## src/rtl/synchronous_fifo_flags_if.sv

```systemverilog
// Handshake and status bundle for the single-clock flagged FIFO.
// The FIFO takes the slave side and the producer/consumer takes the master side.
interface synchronous_fifo_flags_if #(
  parameter int G_WIDTH = 8,
  parameter int G_DEPTH = 4
);
  logic               i_clr;
  logic               i_wr;
  logic [G_WIDTH-1:0] i_data;
  logic               i_rd;
  logic [G_WIDTH-1:0] o_data;
  logic               o_valid;
  logic               o_full;
  logic               o_empty;
  logic               o_almost_full;
  logic               o_almost_empty;
  logic [G_DEPTH:0]   o_fill;
  logic               o_overflow;
  logic               o_underflow;

  modport slave (
    input  i_clr, i_wr, i_data, i_rd,
    output o_data, o_valid, o_full, o_empty, o_almost_full, o_almost_empty,
           o_fill, o_overflow, o_underflow
  );

  modport master (
    output i_clr, i_wr, i_data, i_rd,
    input  o_data, o_valid, o_full, o_empty, o_almost_full, o_almost_empty,
           o_fill, o_overflow, o_underflow
  );
endinterface

```

## src/rtl/synchronous_fifo_flags.sv

```systemverilog
// Single-clock FIFO with a registered fill counter, threshold flags, flush and
// overflow/underflow pulses; standard registered-read or first-word-fall-through.
module synchronous_fifo_flags #(
  parameter int G_WIDTH  = 8,
  parameter int G_DEPTH  = 4,
  parameter int G_FWFT   = 0,
  parameter int G_AFULL  = 12,
  parameter int G_AEMPTY = 4
) (
  input  logic                   i_clk,
  input  logic                   i_rst_n,
  synchronous_fifo_flags_if.slave bus
);
  localparam int               PW        = G_DEPTH + 1;
  localparam logic [PW-1:0]    ONE       = PW'(1);
  localparam logic [PW-1:0]    NWORDS    = PW'(2 ** G_DEPTH);
  localparam logic [PW-1:0]    AFULL_TH  = PW'(G_AFULL);
  localparam logic [PW-1:0]    AEMPTY_TH = PW'(G_AEMPTY);

  logic [G_WIDTH-1:0] mem_q [2**G_DEPTH];
  logic [PW-1:0]      wr_ptr_q, wr_ptr_d, rd_ptr_q, rd_ptr_d, fill_q, fill_d;
  logic               full_q, full_d, empty_q, empty_d;
  logic               afull_q, afull_d, aempty_q, aempty_d;
  logic               ovf_q, ovf_d, unf_q, unf_d;
  logic               rd_ok, wr_ok;
  logic [G_WIDTH-1:0] head;

  always_comb begin
    rd_ok    = bus.i_rd && !empty_q && !bus.i_clr;
    // A read in the same cycle frees the slot a write into a full FIFO needs.
    wr_ok    = bus.i_wr && (!full_q || rd_ok) && !bus.i_clr;
    ovf_d    = bus.i_wr && !wr_ok && !bus.i_clr;
    unf_d    = bus.i_rd && !rd_ok && !bus.i_clr;
    wr_ptr_d = wr_ptr_q;
    rd_ptr_d = rd_ptr_q;
    fill_d   = fill_q;
    if (bus.i_clr) begin
      wr_ptr_d = '0;
      rd_ptr_d = '0;
      fill_d   = '0;
    end else begin
      if (wr_ok) wr_ptr_d = wr_ptr_q + ONE;
      if (rd_ok) rd_ptr_d = rd_ptr_q + ONE;
      if (wr_ok && !rd_ok)      fill_d = fill_q + ONE;
      else if (rd_ok && !wr_ok) fill_d = fill_q - ONE;
    end
    full_d   = (fill_d == NWORDS);
    empty_d  = (fill_d == '0);
    afull_d  = (fill_d >= AFULL_TH);
    aempty_d = (fill_d <= AEMPTY_TH);
  end

  always_ff @(posedge i_clk or negedge i_rst_n) begin
    if (!i_rst_n) begin
      wr_ptr_q <= '0;
      rd_ptr_q <= '0;
      fill_q   <= '0;
      full_q   <= 1'b0;
      empty_q  <= 1'b1;
      afull_q  <= 1'b0;
      aempty_q <= 1'b1;
      ovf_q    <= 1'b0;
      unf_q    <= 1'b0;
    end else begin
      wr_ptr_q <= wr_ptr_d;
      rd_ptr_q <= rd_ptr_d;
      fill_q   <= fill_d;
      full_q   <= full_d;
      empty_q  <= empty_d;
      afull_q  <= afull_d;
      aempty_q <= aempty_d;
      ovf_q    <= ovf_d;
      unf_q    <= unf_d;
    end
  end

  // Storage carries no reset; only the pointers decide what is live.
  always_ff @(posedge i_clk) begin
    if (wr_ok) mem_q[wr_ptr_q[G_DEPTH-1:0]] <= bus.i_data;
  end

  assign head = mem_q[rd_ptr_q[G_DEPTH-1:0]];

  if (G_FWFT != 0) begin : g_fwft
    assign bus.o_data  = head;
    assign bus.o_valid = !empty_q;
  end else begin : g_std
    logic [G_WIDTH-1:0] data_q;
    logic               valid_q;

    always_ff @(posedge i_clk or negedge i_rst_n) begin
      if (!i_rst_n) begin
        data_q  <= '0;
        valid_q <= 1'b0;
      end else begin
        valid_q <= rd_ok;
        if (rd_ok) data_q <= head;
      end
    end

    assign bus.o_data  = data_q;
    assign bus.o_valid = valid_q;
  end

  assign bus.o_fill         = fill_q;
  assign bus.o_full         = full_q;
  assign bus.o_empty        = empty_q;
  assign bus.o_almost_full  = afull_q;
  assign bus.o_almost_empty = aempty_q;
  assign bus.o_overflow     = ovf_q;
  assign bus.o_underflow    = unf_q;
endmodule

```

## src/flat_wrapper.sv

```systemverilog
// flat-port wrapper written by rule: the top's interface ports become plain ports
module synchronous_fifo_flags_flat 
#(
  parameter int G_WIDTH  = 8,
  parameter int G_DEPTH  = 4,
  parameter int G_FWFT   = 0,
  parameter int G_AFULL  = 12,
  parameter int G_AEMPTY = 4
)
  (i_clk, i_rst_n, bus_i_clr, bus_i_wr, bus_i_data, bus_i_rd, bus_o_data, bus_o_valid, bus_o_full, bus_o_empty, bus_o_almost_full, bus_o_almost_empty, bus_o_fill, bus_o_overflow, bus_o_underflow);
  synchronous_fifo_flags_if #(.G_WIDTH(G_WIDTH), .G_DEPTH(G_DEPTH)) bus_i ();
  input  logic i_clk;
  input  logic i_rst_n;
  input wire logic [$bits(bus_i.i_clr)-1:0] bus_i_clr;
  input wire logic [$bits(bus_i.i_wr)-1:0] bus_i_wr;
  input wire logic [$bits(bus_i.i_data)-1:0] bus_i_data;
  input wire logic [$bits(bus_i.i_rd)-1:0] bus_i_rd;
  output wire logic [$bits(bus_i.o_data)-1:0] bus_o_data;
  output wire logic [$bits(bus_i.o_valid)-1:0] bus_o_valid;
  output wire logic [$bits(bus_i.o_full)-1:0] bus_o_full;
  output wire logic [$bits(bus_i.o_empty)-1:0] bus_o_empty;
  output wire logic [$bits(bus_i.o_almost_full)-1:0] bus_o_almost_full;
  output wire logic [$bits(bus_i.o_almost_empty)-1:0] bus_o_almost_empty;
  output wire logic [$bits(bus_i.o_fill)-1:0] bus_o_fill;
  output wire logic [$bits(bus_i.o_overflow)-1:0] bus_o_overflow;
  output wire logic [$bits(bus_i.o_underflow)-1:0] bus_o_underflow;
  assign bus_i.i_clr = bus_i_clr;
  assign bus_i.i_wr = bus_i_wr;
  assign bus_i.i_data = bus_i_data;
  assign bus_i.i_rd = bus_i_rd;
  assign bus_o_data = bus_i.o_data;
  assign bus_o_valid = bus_i.o_valid;
  assign bus_o_full = bus_i.o_full;
  assign bus_o_empty = bus_i.o_empty;
  assign bus_o_almost_full = bus_i.o_almost_full;
  assign bus_o_almost_empty = bus_i.o_almost_empty;
  assign bus_o_fill = bus_i.o_fill;
  assign bus_o_overflow = bus_i.o_overflow;
  assign bus_o_underflow = bus_i.o_underflow;
  synchronous_fifo_flags #(.G_WIDTH(G_WIDTH), .G_DEPTH(G_DEPTH), .G_FWFT(G_FWFT), .G_AFULL(G_AFULL), .G_AEMPTY(G_AEMPTY)) u_core (.i_clk(i_clk), .i_rst_n(i_rst_n), .bus(bus_i));
endmodule
```

## config.mk

```make
export PLATFORM = asap7
export DESIGN_NAME = synchronous_fifo_flags_flat
export DESIGN_NICKNAME = d
export VERILOG_FILES = /design/src/rtl/synchronous_fifo_flags_if.sv /design/src/rtl/synchronous_fifo_flags.sv /design/src/flat_wrapper.sv
export SDC_FILE = /design/constraint.sdc
export NUM_CORES = 1
export LEC_CHECK = 0
export BUFFER_PORTS_ARGS = -buffer_cell BUFx2_ASAP7_75t_R
export CAP_MARGIN = 20
export CORE_MARGIN = 0.75
export CORE_UTILIZATION = 25
export CORNER = TC
export DETAILED_ROUTE_END_ITERATION = 12
export SLEW_MARGIN = 10
export SYNTH_ARGS = -nofsm -noshare
export SYNTH_HDL_FRONTEND = slang
export SYNTH_SLANG_ARGS = --single-unit
export TNS_END_PERCENT = 10
```

## constraint.sdc

```tcl
# times in ps, capacitances in fF
create_clock -name i_clk -period 381 [get_ports i_clk]
set_clock_uncertainty 20 [all_clocks]
set_input_delay 0 -clock i_clk [delete_from_list [all_inputs] [get_ports i_clk]]
set_output_delay 0 -clock i_clk [all_outputs]
set_load 2 [all_outputs]
```

---- Word-level counts from Yosys, hierarchy flattened ----
Memory sizes are Yosys's and may differ from the RTL's. A register that Yosys moved wholly into a read port is not among the register bits.
Index checks and enable logic that the tools add are counted.
cells by class
  add/subtract/negate cells ............... 4
  $mul .................................... 0
  divide/modulo/power cells ............... 0
  $lt $le $gt $ge ......................... 2
  eq/ne operators ......................... 1
  shift-type cells ........................ 0
  mux-type cells .......................... 9
  bitwise gates (word level) .............. 0
  reduce and logical (&&, ||, !) cells .... 20
operators with widths
  operator                                              number
  2-to-1 mux 5 bit                                      7
  adder 5 x 1 -> 5 bit (second input constant)          3
  logical AND 1 bit                                     10
  zero test 1 bit                                       6
  == test 5 bit (second input constant)                 1
  >= comparator 5 x 4 -> 1 bit (second input constant)  1
  <= comparator 5 x 3 -> 1 bit (second input constant)  1
  zero test 5 bit                                       1
  subtractor 5 x 1 -> 5 bit (second input constant)     1
  nonzero test 2 bit                                    2
  2-to-1 mux 1 bit                                      2
  logical OR 1 bit                                      1
word-level totals
  flip-flop bits (word level) ............. 22
  latch bits .............................. 0
  bits in writable memories ............... 128
  memory bits (read-only) ................. 0
  input bits .............................. 13
  output and inout bits ................... 20
  word-level logic and storage cells ...... 47
  memories ................................ 1
memory list
  memory        words  bits a word  rd ports  clocked after Yosys merged registers in  write ports  RTL line                      RTL
  u_core.mem_q  16     8            1         1                                        1            synchronous_fifo_flags.sv:20  logic [G_WIDTH-1:0] mem_q [2**G_DEPTH];

---- Longest topological paths before layout ----
Gate-level depths: netlist (run 1).
  depth in word-level cells ............... 12
  gate-level depth with buffers ........... 9
  gate-level depth less buffers ........... 7

---- Worst setup path before layout (run 1) ----
Ideal clock, no wire load.
  path kind ............................... register to register
  start point ............................. register u_core.empty_q (netlist: u_core.bus.o_empty)
  end point ............................... memory u_core.mem_q[15][6]
  library setup time ...................... 18.0 ps
  data arrival time ....................... 276.4 ps
  slack ................................... 66.6 ps
  stages on the path, launching flop included .. 10
  path buffers ............................ 3
  period minus slack after synthesis ...... 314.4 ps
  cells stage by stage .................... DFFASRHQNx1 AND2x4 OA211x2 BUFx6f NAND2x2 OR3x1 BUFx3 BUFx3 NAND2x1 OA21x2
on the way
  longest elaborated chain between the ends .. 8
RTL lines
  element                                 RTL line                      RTL
  start: declaration                      synchronous_fifo_flags.sv:22  logic full_q, full_d, empty_q, empty_d;
  start signal: assignment                synchronous_fifo_flags.sv:69  empty_q <= empty_d;
  zero test 1 bit                         synchronous_fifo_flags.sv:29  rd_ok = bus.i_rd && !empty_q && !bus.i_clr;
  logical AND 1 bit (2 in a row)          synchronous_fifo_flags.sv:29
  logical OR 1 bit                        synchronous_fifo_flags.sv:31  wr_ok = bus.i_wr && (!full_q || rd_ok) && !bus.i_clr;
  logical AND 1 bit (2 in a row)          synchronous_fifo_flags.sv:31
  2-to-1 mux 1 bit                        synchronous_fifo_flags.sv:79  if (wr_ok) mem_q[wr_ptr_q[G_DEPTH-1:0]] <= bus.i_data;
  2-to-1 mux 1 bit (implied by the code)  synchronous_fifo_flags.sv:79
  end: declaration                        synchronous_fifo_flags.sv:20
No other way between the ends.

---- Final worst setup path (run 1) ----
  start point ............................. register u_core.empty_q (netlist: u_core.bus.o_empty)
  end point ............................... memory u_core.mem_q[6][5]
The elaborated chain is that of the path after synthesis.

==> impl_metrics.tcl, run 1 <==
set metrics [dict create \
    layout.nets 837 \
    synth_top_area_share 0.360 \
    vias_per_cell 7.00 \
    dp_hpwl_um 1470 \
    fmax_ghz 2.94 \
    finalMaxSlewViolations 0 \
    grt_max_degree 32 \
    diodes 0 \
    drc 0 \
    floorplan.initialDensity 0.252 \
    grt_setup_unrepaired "false" \
    synth_most_common_cell "DFFHQNx1" \
    yosysTopAreaCell "DFFHQNx1" \
    drtIter0Drc 155 \
    clock-sinks 156 \
    vias 6905 \
    crit_type "flip-flop to flip-flop" \
    cp_data_required_time_ps 441 \
    vdd_ir_drop_max_mv 4.59 \
    hold_class "input pin to flip-flop" \
    synth_cell_types 34 \
    gp_congestion 0.559 \
    overflow 0 \
    synth_seq_cells 156 \
    clk_pin_slew_ps 16 \
    power.total_w 0.00134 \
    dieArea_um2 479 \
    ys_async_sr_fraction 0.179 \
    final-setup-viol-count 0 \
    power_density_nw_per_um2 11500 \
    wire_per_inst_um 2.20 \
    core_area_um2 412 \
    timing.final.crit_share 0.893 \
    die_w_um 21.9 \
    drive_gt1_frac 0.331 \
    synthCells 724 \
    numCtsBuffers 17 \
    dp.cells 890 \
    ios 33 \
    post-cts-setup-buffer-count 0 \
    maxCapViolations 0 \
    yosysWarnings 1 \
    clock_path_buffers 2 \
    hold_viol 0 \
    drtAntennaViolNets 0 \
    worstMarginPinSlew_ps 142 \
    n_fill_cell 1774 \
    cp.arrival_ps 400 \
    cts.htree.levels 4 \
    die_h_um 21.9 \
    track_usage 0.0555 \
    cts_tree "done" \
    worstSetupEndpointType "flip-flop" \
    yosys-top-cells-area "DFFHQNx1 (36%), DFFASRHQNx1 (10%), AO21x1 (8.2%)" \
    critPathLaunchType "flip-flop" \
    clk_latency_ps 86 \
    synth-seq-area-share 0.462 \
    setup-tns-final_ps 0 \
    syn2layout_area_growth_pct 12.5 \
    synthFlopType "DFFHQNx1" \
    dr.pass1.iters 4 \
    instances_no_fill 986 \
    synth_common_cells "DFFHQNx1 (128), AO21x1 (97), NOR2x1 (92)" \
    r2r_setup_slack_ps 41 \
    rr_worst_depth 8 \
    period_needed_ps 340 \
    grt_pass1_vias 6212 \
    status "complete, no violations" \
    wl_um 2170 \
    worstPathMaxFanout 16 \
    syn-cell-area_um2 104 \
    grt_pass1_wl_um 3360 \
    portBuffers 32 \
    cts_root_buf "BUFx4" \
    rows 75 \
    slew_headroom 0.557 \
    hold_depth 7 \
    leakage_nw 105 \
    synth_area_per_cell_um2 0.143 \
]
[where the power goes]
part / internal, W / total (W) / switching (W)
Clock: 0.000280 / 0.000482 / 0.000202
Combinational: 0.000128 / 0.000238 / 0.000110
Sequential: 0.000570 / 0.000618 / 0.0000479
[layer usage]
| layer | wire (um) | share of wire | up-vias | global-route usage |
|---|---|---|---|---|
| M4 | 142 | 0.065 | 32 | 0.0143 |
| M1 | - | - | 2675 | - |
| M6 | 0 | 0 | 0 | 0 |
| M3 | 1040 | 0.48 | 314 | 0.108 |
| M7 | 0 | 0 | - | 0 |
| M2 | 951 | 0.44 | 3884 | 0.137 |
| M5 | 36 | 0.017 | 0 | 0.0114 |
[placed cells by master (no fill, tap or decap), drive strengths merged]
cell / count
BUF: 141
DFFHQN: 128
AO21: 111
NOR2: 92
OA21: 55
NAND2: 51
AO221: 48
INV: 43
DFFASRHQN: 28
TIEHI: 28
AND2: 24
OR2: 12
OR3: 11
AOI21: 11
OA211: 11
AND3: 10
AO32: 8
AND4: 7
XNOR2: 6
OR4: 4
OR5: 2
OAI22: 2
OA31: 1
OA22: 1
XOR2: 1
[critical path, stage by stage (launching register included)]
cell         delay (ps)
DFFASRHQNx1          73
AND2x4               33
OA211x2              44
AND2x4               30
AND4x1               33
BUFx3                37
NOR2x1               17
AO21x1               23
BUFx2                19
[timing repair]
| action | 4_1_cts | 5_1_grt |
|---|---|---|
| hold buffers | 65 | 0 |
| gates resized for setup | 0 | 0 |
| endpoints found under the hold margin | 180 | 0 |
[state kept, by name (all words and copies together) (netlist names)]
name	cells
u_core.bus.o_almost_full	1
u_core.bus.o_overflow	1
u_core.bus.o_underflow	1
u_core.bus.o_data	8
u_core.bus.o_almost_empty	1
u_core.bus.o_valid	1
u_core.rd_ptr_q	4
u_core.wr_ptr_q	4
u_core.bus.o_fill	5
u_core.mem_q	128
u_core.bus.o_empty	1
u_core.bus.o_full	1
[area by class of cell]
class,count,area (um^2),share of cell area
timing repair buffer,119,9.05,0.0776
tap,150,4.37,0.0375
sequential,156,47.9,0.411
clock buffer,22,4.83,0.0413
inverter,34,1.53,0.0131
clock inverter,9,0.875,0.00749
tie,28,1.22,0.0105
multi-input combinational,468,46.9,0.402
[stage by stage]
step                worst slack, ps  hold WS (ps)  utilization  instance area (um^2)
floorplan                      66.6         -46.7            -                   105
global placement               53.5          8.13        0.258                   106
detailed placement             51.9          8.15        0.258                   106
CTS                            41.0          1.19        0.283                   117
global route                   29.1          1.67        0.283                   117
finish                         40.7          5.68        0.283                   117
[cell families after synthesis]
logic type / after synthesis / share of synthesized area
AOI/OAI and AO/OA: 248 / 0.257
xor gates and xnor gates: 7 / 0.0111
buffers and inverters: 99 / 0.0858
DFF: 156 / 0.462
other: 1 / 0.000421
and+or+nand+nor: 213 / 0.184
[worst paths after layout]
| path | from | endpoint |
|---|---|---|
| min | bus_i_rd | u_core.bus.o_underflow$_DFF_PN0_ |
| max reg2reg | u_core.bus.o_empty$_DFF_PN1_ | u_core.mem_q[6][5]$_DFFE_PP_ |
| max in group asynchronous | i_rst_n | u_core.bus.o_data[0]$_DFFE_PN0P_ |
| min in group asynchronous | i_rst_n | u_core.bus.o_almost_empty$_DFF_PN1_ |
| min reg2reg | u_core.mem_q[14][6]$_DFFE_PP_ | u_core.mem_q[14][6]$_DFFE_PP_ |
| max | u_core.bus.o_empty$_DFF_PN1_ | u_core.mem_q[6][5]$_DFFE_PP_ |
Power figures use the tool's default switching activity.
==> inputs of run 2 (changes only) <==
Settings changed: CTS_BUF_LIST set to BUFx4_ASAP7_75t_R BUFx8_ASAP7_75t_R BUFx16f_ASAP7_75t_R.
Clock period 381 ps to 370 ps, I/O delays scaled along.
==> run 2 against run 1 <==
  * Hold slack worse by 2.5 ps
  * Critical path type unchanged
  * Sequential cell count unchanged
  * Register-to-register slack worse by 14 ps
  * Highest routed layer unchanged
  * Combinational power is 4% higher
  * Clock-buffer cell count fell by 3
  * Fmax fell by 0.87%
  * Final cell count grew 1.9%
  * Routed wire length down 3.2%
  * Non-clock buffer count rose by 18
  * First-iteration DRC count is 5.8% lower
  * Sequential power increased by 3%
  * Clock power rose by 17%
==> impl_metrics.tcl, run 2 (synthesis results as in run 1) <==
set metrics [dict create \
    dr.pass1.iters 4 \
    status "complete, no violations" \
    wl_m2_um 941 \
    hold_start "bus_i_clr" \
    die_h_um 21.9 \
    syn2layout_area_growth_pct 14.8 \
    ios 33 \
    clk_pin_slew_ps 15 \
    diodes 0 \
    cts_tree "done" \
    dr_wl_m3_um 1010 \
    power_density_nw_per_um2 12200 \
    dpl_cell_area_um2 107 \
    hold_viol 0 \
    period_needed_ps 343 \
    final_common_cell "DFFHQNx1" \
    dp_hpwl_um 1400 \
    grt_max_degree 29 \
    maxCapViolations 0 \
    cp.arrival_ps 415 \
    portBuffers 32 \
    wl_um 2100 \
    final_area_um2 119 \
    fmax_ghz 2.91 \
    drtAntennaViolNets 0 \
    hold_class "input pin to flip-flop" \
    mostFrequentLayoutCells "DFFHQNx1 (128), BUFx2 (112), AO21x1 (97)" \
    cp_data_required_time_ps 441 \
    worstSetupEndpointType "flip-flop" \
    leakage_nw 108 \
    power.total_w 0.00145 \
    clock-sinks 156 \
    startpoint "u_core.bus.o_empty$_DFF_PN1_" \
    cp_slowest_stage_delay_ps 74 \
    track_usage 0.0540 \
    clk_latency_ps 107 \
    timing.final.crit_share 0.928 \
    numCtsBuffers 17 \
    cts.htree.levels 4 \
    finalMaxSlewViolations 0 \
    drtIter0Drc 146 \
    drive_gt1_frac 0.346 \
    die_w_um 21.9 \
    r2r_start "u_core.bus.o_empty$_DFF_PN1_" \
    vias 6899 \
    core_area_um2 412 \
    rows 75 \
    crit_chain "AND2x4, OA211x2, NAND2x2, OR4x1, BUFx3, NAND2x1, OA21x2, BUFx2" \
    setup-tns-final_ps 0 \
    wl_m4_um 126 \
    vias_per_cell 6.86 \
    final-setup-viol-count 0 \
    crit_type "flip-flop to flip-flop" \
    vdd_ir_drop_max_mv 5.11 \
    grt_setup_unrepaired "false" \
    slew_headroom 0.552 \
    floorplan.initialDensity 0.252 \
    gp_congestion 0.544 \
    overflow 0 \
    worstPathMaxFanout 16 \
    critPathLaunchType "flip-flop" \
    layout.nets 855 \
    grt_pass1_vias 6425 \
    grt_pass1_wl_um 3340 \
    cts_root_buf "BUFx4" \
    cp_slowest_cell "DFFASRHQNx1" \
    wire_per_inst_um 2.09 \
    worstMarginPinSlew_ps 143 \
    drc 0 \
    clock_path_buffers 2 \
    largest_reg_flops 128 \
    dieArea_um2 479 \
]
## run 2: changes by cell type in the layout (fill, tap and decap cells not counted), moves of 3 or more
| cell | before | now |
|---|---|---|
| BUFx16f | 0 | 16 |
| BUFx2 | 99 | 112 |
| BUFx3 | 21 | 25 |
| BUFx10 | 16 | 0 |
| BUFx24 | 3 | 0 |
## run 2: worst paths after layout
check                                                      end  slack (ps)  cells past startpoint
worst max register to register   u_core.mem_q[14][5]$_DFFE_PP_          27                      8
max in group asynchronous         u_core.bus.o_empty$_DFF_PN1_         246                      8
min in group asynchronous       u_core.bus.o_fill[0]$_DFF_PN0_           4                      8
worst min-delay path            u_core.bus.o_fill[2]$_DFF_PN0_           3                      8
worst min register to register  u_core.wr_ptr_q[1]$_DFFE_PN0P_          41                      1
worst max-delay path             u_core.mem_q[14][5]$_DFFE_PP_          27                      8
## run 2: critical path: cells and delay by family (launching register included)
| family | cells | cell delay, ps |
|---|---|---|
| buf+inv | 2 | 52 |
| flops | 1 | 74 |
| simple gates | 4 | 109 |
| compound gates | 2 | 67 |
## run 2: power by group
group / internal [W] / switching, W
sequential: 0.000589 / 0.0000478
clock: 0.000336 / 0.000229
combinational: 0.000134 / 0.000113
## run 2: metal layers
layer  track usage  up-vias  part of all wire
M1               -     2712                 -
M2           0.135     3875              0.45
M3           0.106      278              0.48
M4          0.0125       34             0.060
M5         0.00863        0             0.010
M6               0        0                 0
M7               0        -                 0
## run 2: through the flow
stage,hold slack (ps),cells,setup slack [ps],utilization
floorplan,-46.7,751,55.6,-
global placement,8.71,893,42.2,0.258
detailed placement,8.39,893,39.1,0.258
CTS,0.938,1005,32.5,0.289
global route,3.46,1005,16.1,0.289
finish,3.22,1005,26.7,0.289
## run 2: what timing repair did
action,in CTS,in global routing
resized for setup,0,0
endpoints found under the hold margin,184,0
setup buffers,0,0
hold buffers,80,0
## run 2: cell type report
cell class	count	area, um^2
well taps	150	4.37
flip-flops and latches	156	47.9
repair buffers	137	10.4
inverters	34	1.53
clock buffers	19	5.51
multi-input cells	468	46.9
fillers	1793	293
clock inverters	13	1.33
tie cells	28	1.22
==> inputs of run 3 (changes only) <==
Settings changed: REMOVE_ABC_BUFFERS set to 1.
==> run 3 against run 2 <==
  * Combinational power increased by 3%
  * Global-route usage grew 0.12 points
  * Utilization increased by 0.38 points
  * Clock-buffer cell count shrank 1
  * Register-to-register slack barely moved
  * Sequential power about the same
  * Hold slack better by 2.0 ps
  * Non-clock buffer count grew 3
  * Final cell count up 0.30%
  * Critical path depth stayed put
  * Via count is 1.1% higher
  * Critical path type unchanged
==> impl_metrics.tcl, run 3 (synthesis results as in run 1) <==
set metrics [dict create \
    largest_reg_flops 128 \
    p_seq_frac 0.429 \
    status "complete, no violations" \
    overflow 0 \
    syn2layout_area_growth_pct 16.3 \
    leakage_nw 109 \
    rows 75 \
    vdd_ir_drop_max_mv 3.82 \
    dp_slack_ps 42.4 \
    ios 33 \
    wire_per_inst_um 2.15 \
    cts.htree.levels 4 \
    cp.arrival_ps 422 \
    worstPathMaxFanout 16 \
    worstSetupEndpointType "flip-flop" \
    die_h_um 21.9 \
    power.internal_w 0.00106 \
    swShare 0.281 \
    drtIter0Drc 169 \
    gp_congestion 0.520 \
    fmax_ghz 2.92 \
    grt_setup_unrepaired "false" \
    wl_um 2170 \
    floorplan.initialDensity 0.252 \
    dr.pass1.iters 4 \
    timing.final.crit_share 0.924 \
    vias_per_cell 6.92 \
    maxCapViolations 0 \
    clk_latency_ps 108 \
    drc 0 \
    finalWorstSetupSlack_ps 27.9 \
    clk_pin_slew_ps 16 \
    cts_tree "done" \
    clock_path_buffers 2 \
    critPathLaunchType "flip-flop" \
    dieArea_um2 479 \
    vias 6973 \
    drtAntennaViolNets 0 \
    die_w_um 21.9 \
    dr_wl_m3_um 1050 \
    drive_gt1_frac 0.348 \
    wl_m4_um 171 \
    numCtsBuffers 17 \
    comb_power_share 0.172 \
    slew_headroom 0.581 \
    power_density_nw_per_um2 12200 \
    portBuffers 32 \
    clock-sinks 156 \
    final_common_cell "DFFHQNx1" \
    diodes 0 \
    dpl_cell_area_um2 107 \
    hold_class "input pin to asynchronous set/reset pin" \
    wl_m2_um 932 \
    final_area_um2 121 \
    hold_viol 0 \
    period_needed_ps 342 \
    finalMaxSlewViolations 0 \
    grt_pass1_wl_um 3380 \
    power.switching_w 0.000416 \
    mostFrequentLayoutCells "DFFHQNx1 (128), BUFx2 (110), AO21x1 (97)" \
    cp_data_required_time_ps 450 \
    worstMarginPinSlew_ps 134 \
    power_frac_clock 0.400 \
    cts_root_buf "BUFx4" \
    crit_type "flip-flop to flip-flop" \
    core_area_um2 412 \
    final-setup-viol-count 0 \
    track_usage 0.0552 \
    dp_hpwl_um 1390 \
    grt_pass1_vias 6420 \
    layout.nets 858 \
    grt_max_degree 29 \
]
run 3: cell types whose count changed in the layout (fill, tap and decap cells not counted), sizes merged:
cell     before  now
BUF         156  158
CKINVDC       1    6
INV          46   42
run 3: layout make-up:
type	count	area, um^2
repair buffers	140	10.6
fillers	1824	292
inverters	34	1.53
flip-flops and latches	156	47.9
multi-input cells	468	46.9
well taps	150	4.37
tie cells	28	1.22
clock buffers	18	5.34
clock inverters	14	2.77
run 3: through the flow:
| step | hold WS [ps] | std cells | total power [W] | TNS [ps] | util |
|---|---|---|---|---|---|
| after CTS | 2.82 | 1008 | 0.00149 | 0 | 0.293 |
| after global routing | 3.52 | 1008 | 0.00152 | 0 | 0.293 |
| after floorplan | -46.7 | 686 | 0.000823 | -47.0 | - |
| after global placement | 7.44 | 898 | 0.000887 | 0 | 0.259 |
| after detailed placement | 6.86 | 898 | 0.000887 | 0 | 0.259 |
| final | 5.21 | 1008 | 0.00148 | 0 | 0.293 |
run 3: timing repair:
item / CTS / global route
resized for setup: 0 / 0
endpoints found under the setup margin: 0 / 0
hold buffers: 78 / 0
setup buffers: 0 / 0
endpoints found under the hold margin: 184 / 0
run 3: layer usage:
layer / GRT usage / part of all wire
M7: 0 / 0
M6: 0 / 0
M5: 0.0110 / 0.011
M4: 0.0140 / 0.079
M3: 0.111 / 0.48
M2: 0.133 / 0.43
run 3: worst max-delay path, cell delays in order (launching register included):
cell	delay, ps
DFFASRHQNx1	74
AND2x4	33
OA211x2	44
AND2x4	29
AND4x1	32
BUFx3	38
NOR2x1	17
AO21x1	24
BUFx2	19
run 3: power groups by stage:
stage	registers, W	logic, W	clock network, W
floorplan	0.000644	0.000179	0
global placement	0.000649	0.000237	0
detailed placement	0.000649	0.000238	0
CTS	0.000635	0.000256	0.000597
global route	0.000637	0.000268	0.000614
finish	0.000634	0.000254	0.000591
run 3: final timing paths:
| check | from | end | slack, ps | cells past startpoint |
|---|---|---|---|---|
| max in group asynchronous | i_rst_n | u_core.bus.o_almost_empty$_DFF_PN1_ | 249 | 8 |
| worst max register to register | u_core.bus.o_empty$_DFF_PN1_ | u_core.mem_q[0][4]$_DFFE_PP_ | 28 | 8 |
| worst min-delay path | i_rst_n | u_core.bus.o_valid$_DFF_PN0_ | 5 | 8 |
| worst max-delay path | u_core.bus.o_empty$_DFF_PN1_ | u_core.mem_q[0][4]$_DFFE_PP_ | 28 | 8 |
| min in group i_clk | bus_i_data[5] | u_core.mem_q[10][5]$_DFFE_PP_ | 5 | 7 |
| worst min register to register | u_core.mem_q[9][5]$_DFFE_PP_ | u_core.mem_q[9][5]$_DFFE_PP_ | 45 | 2 |
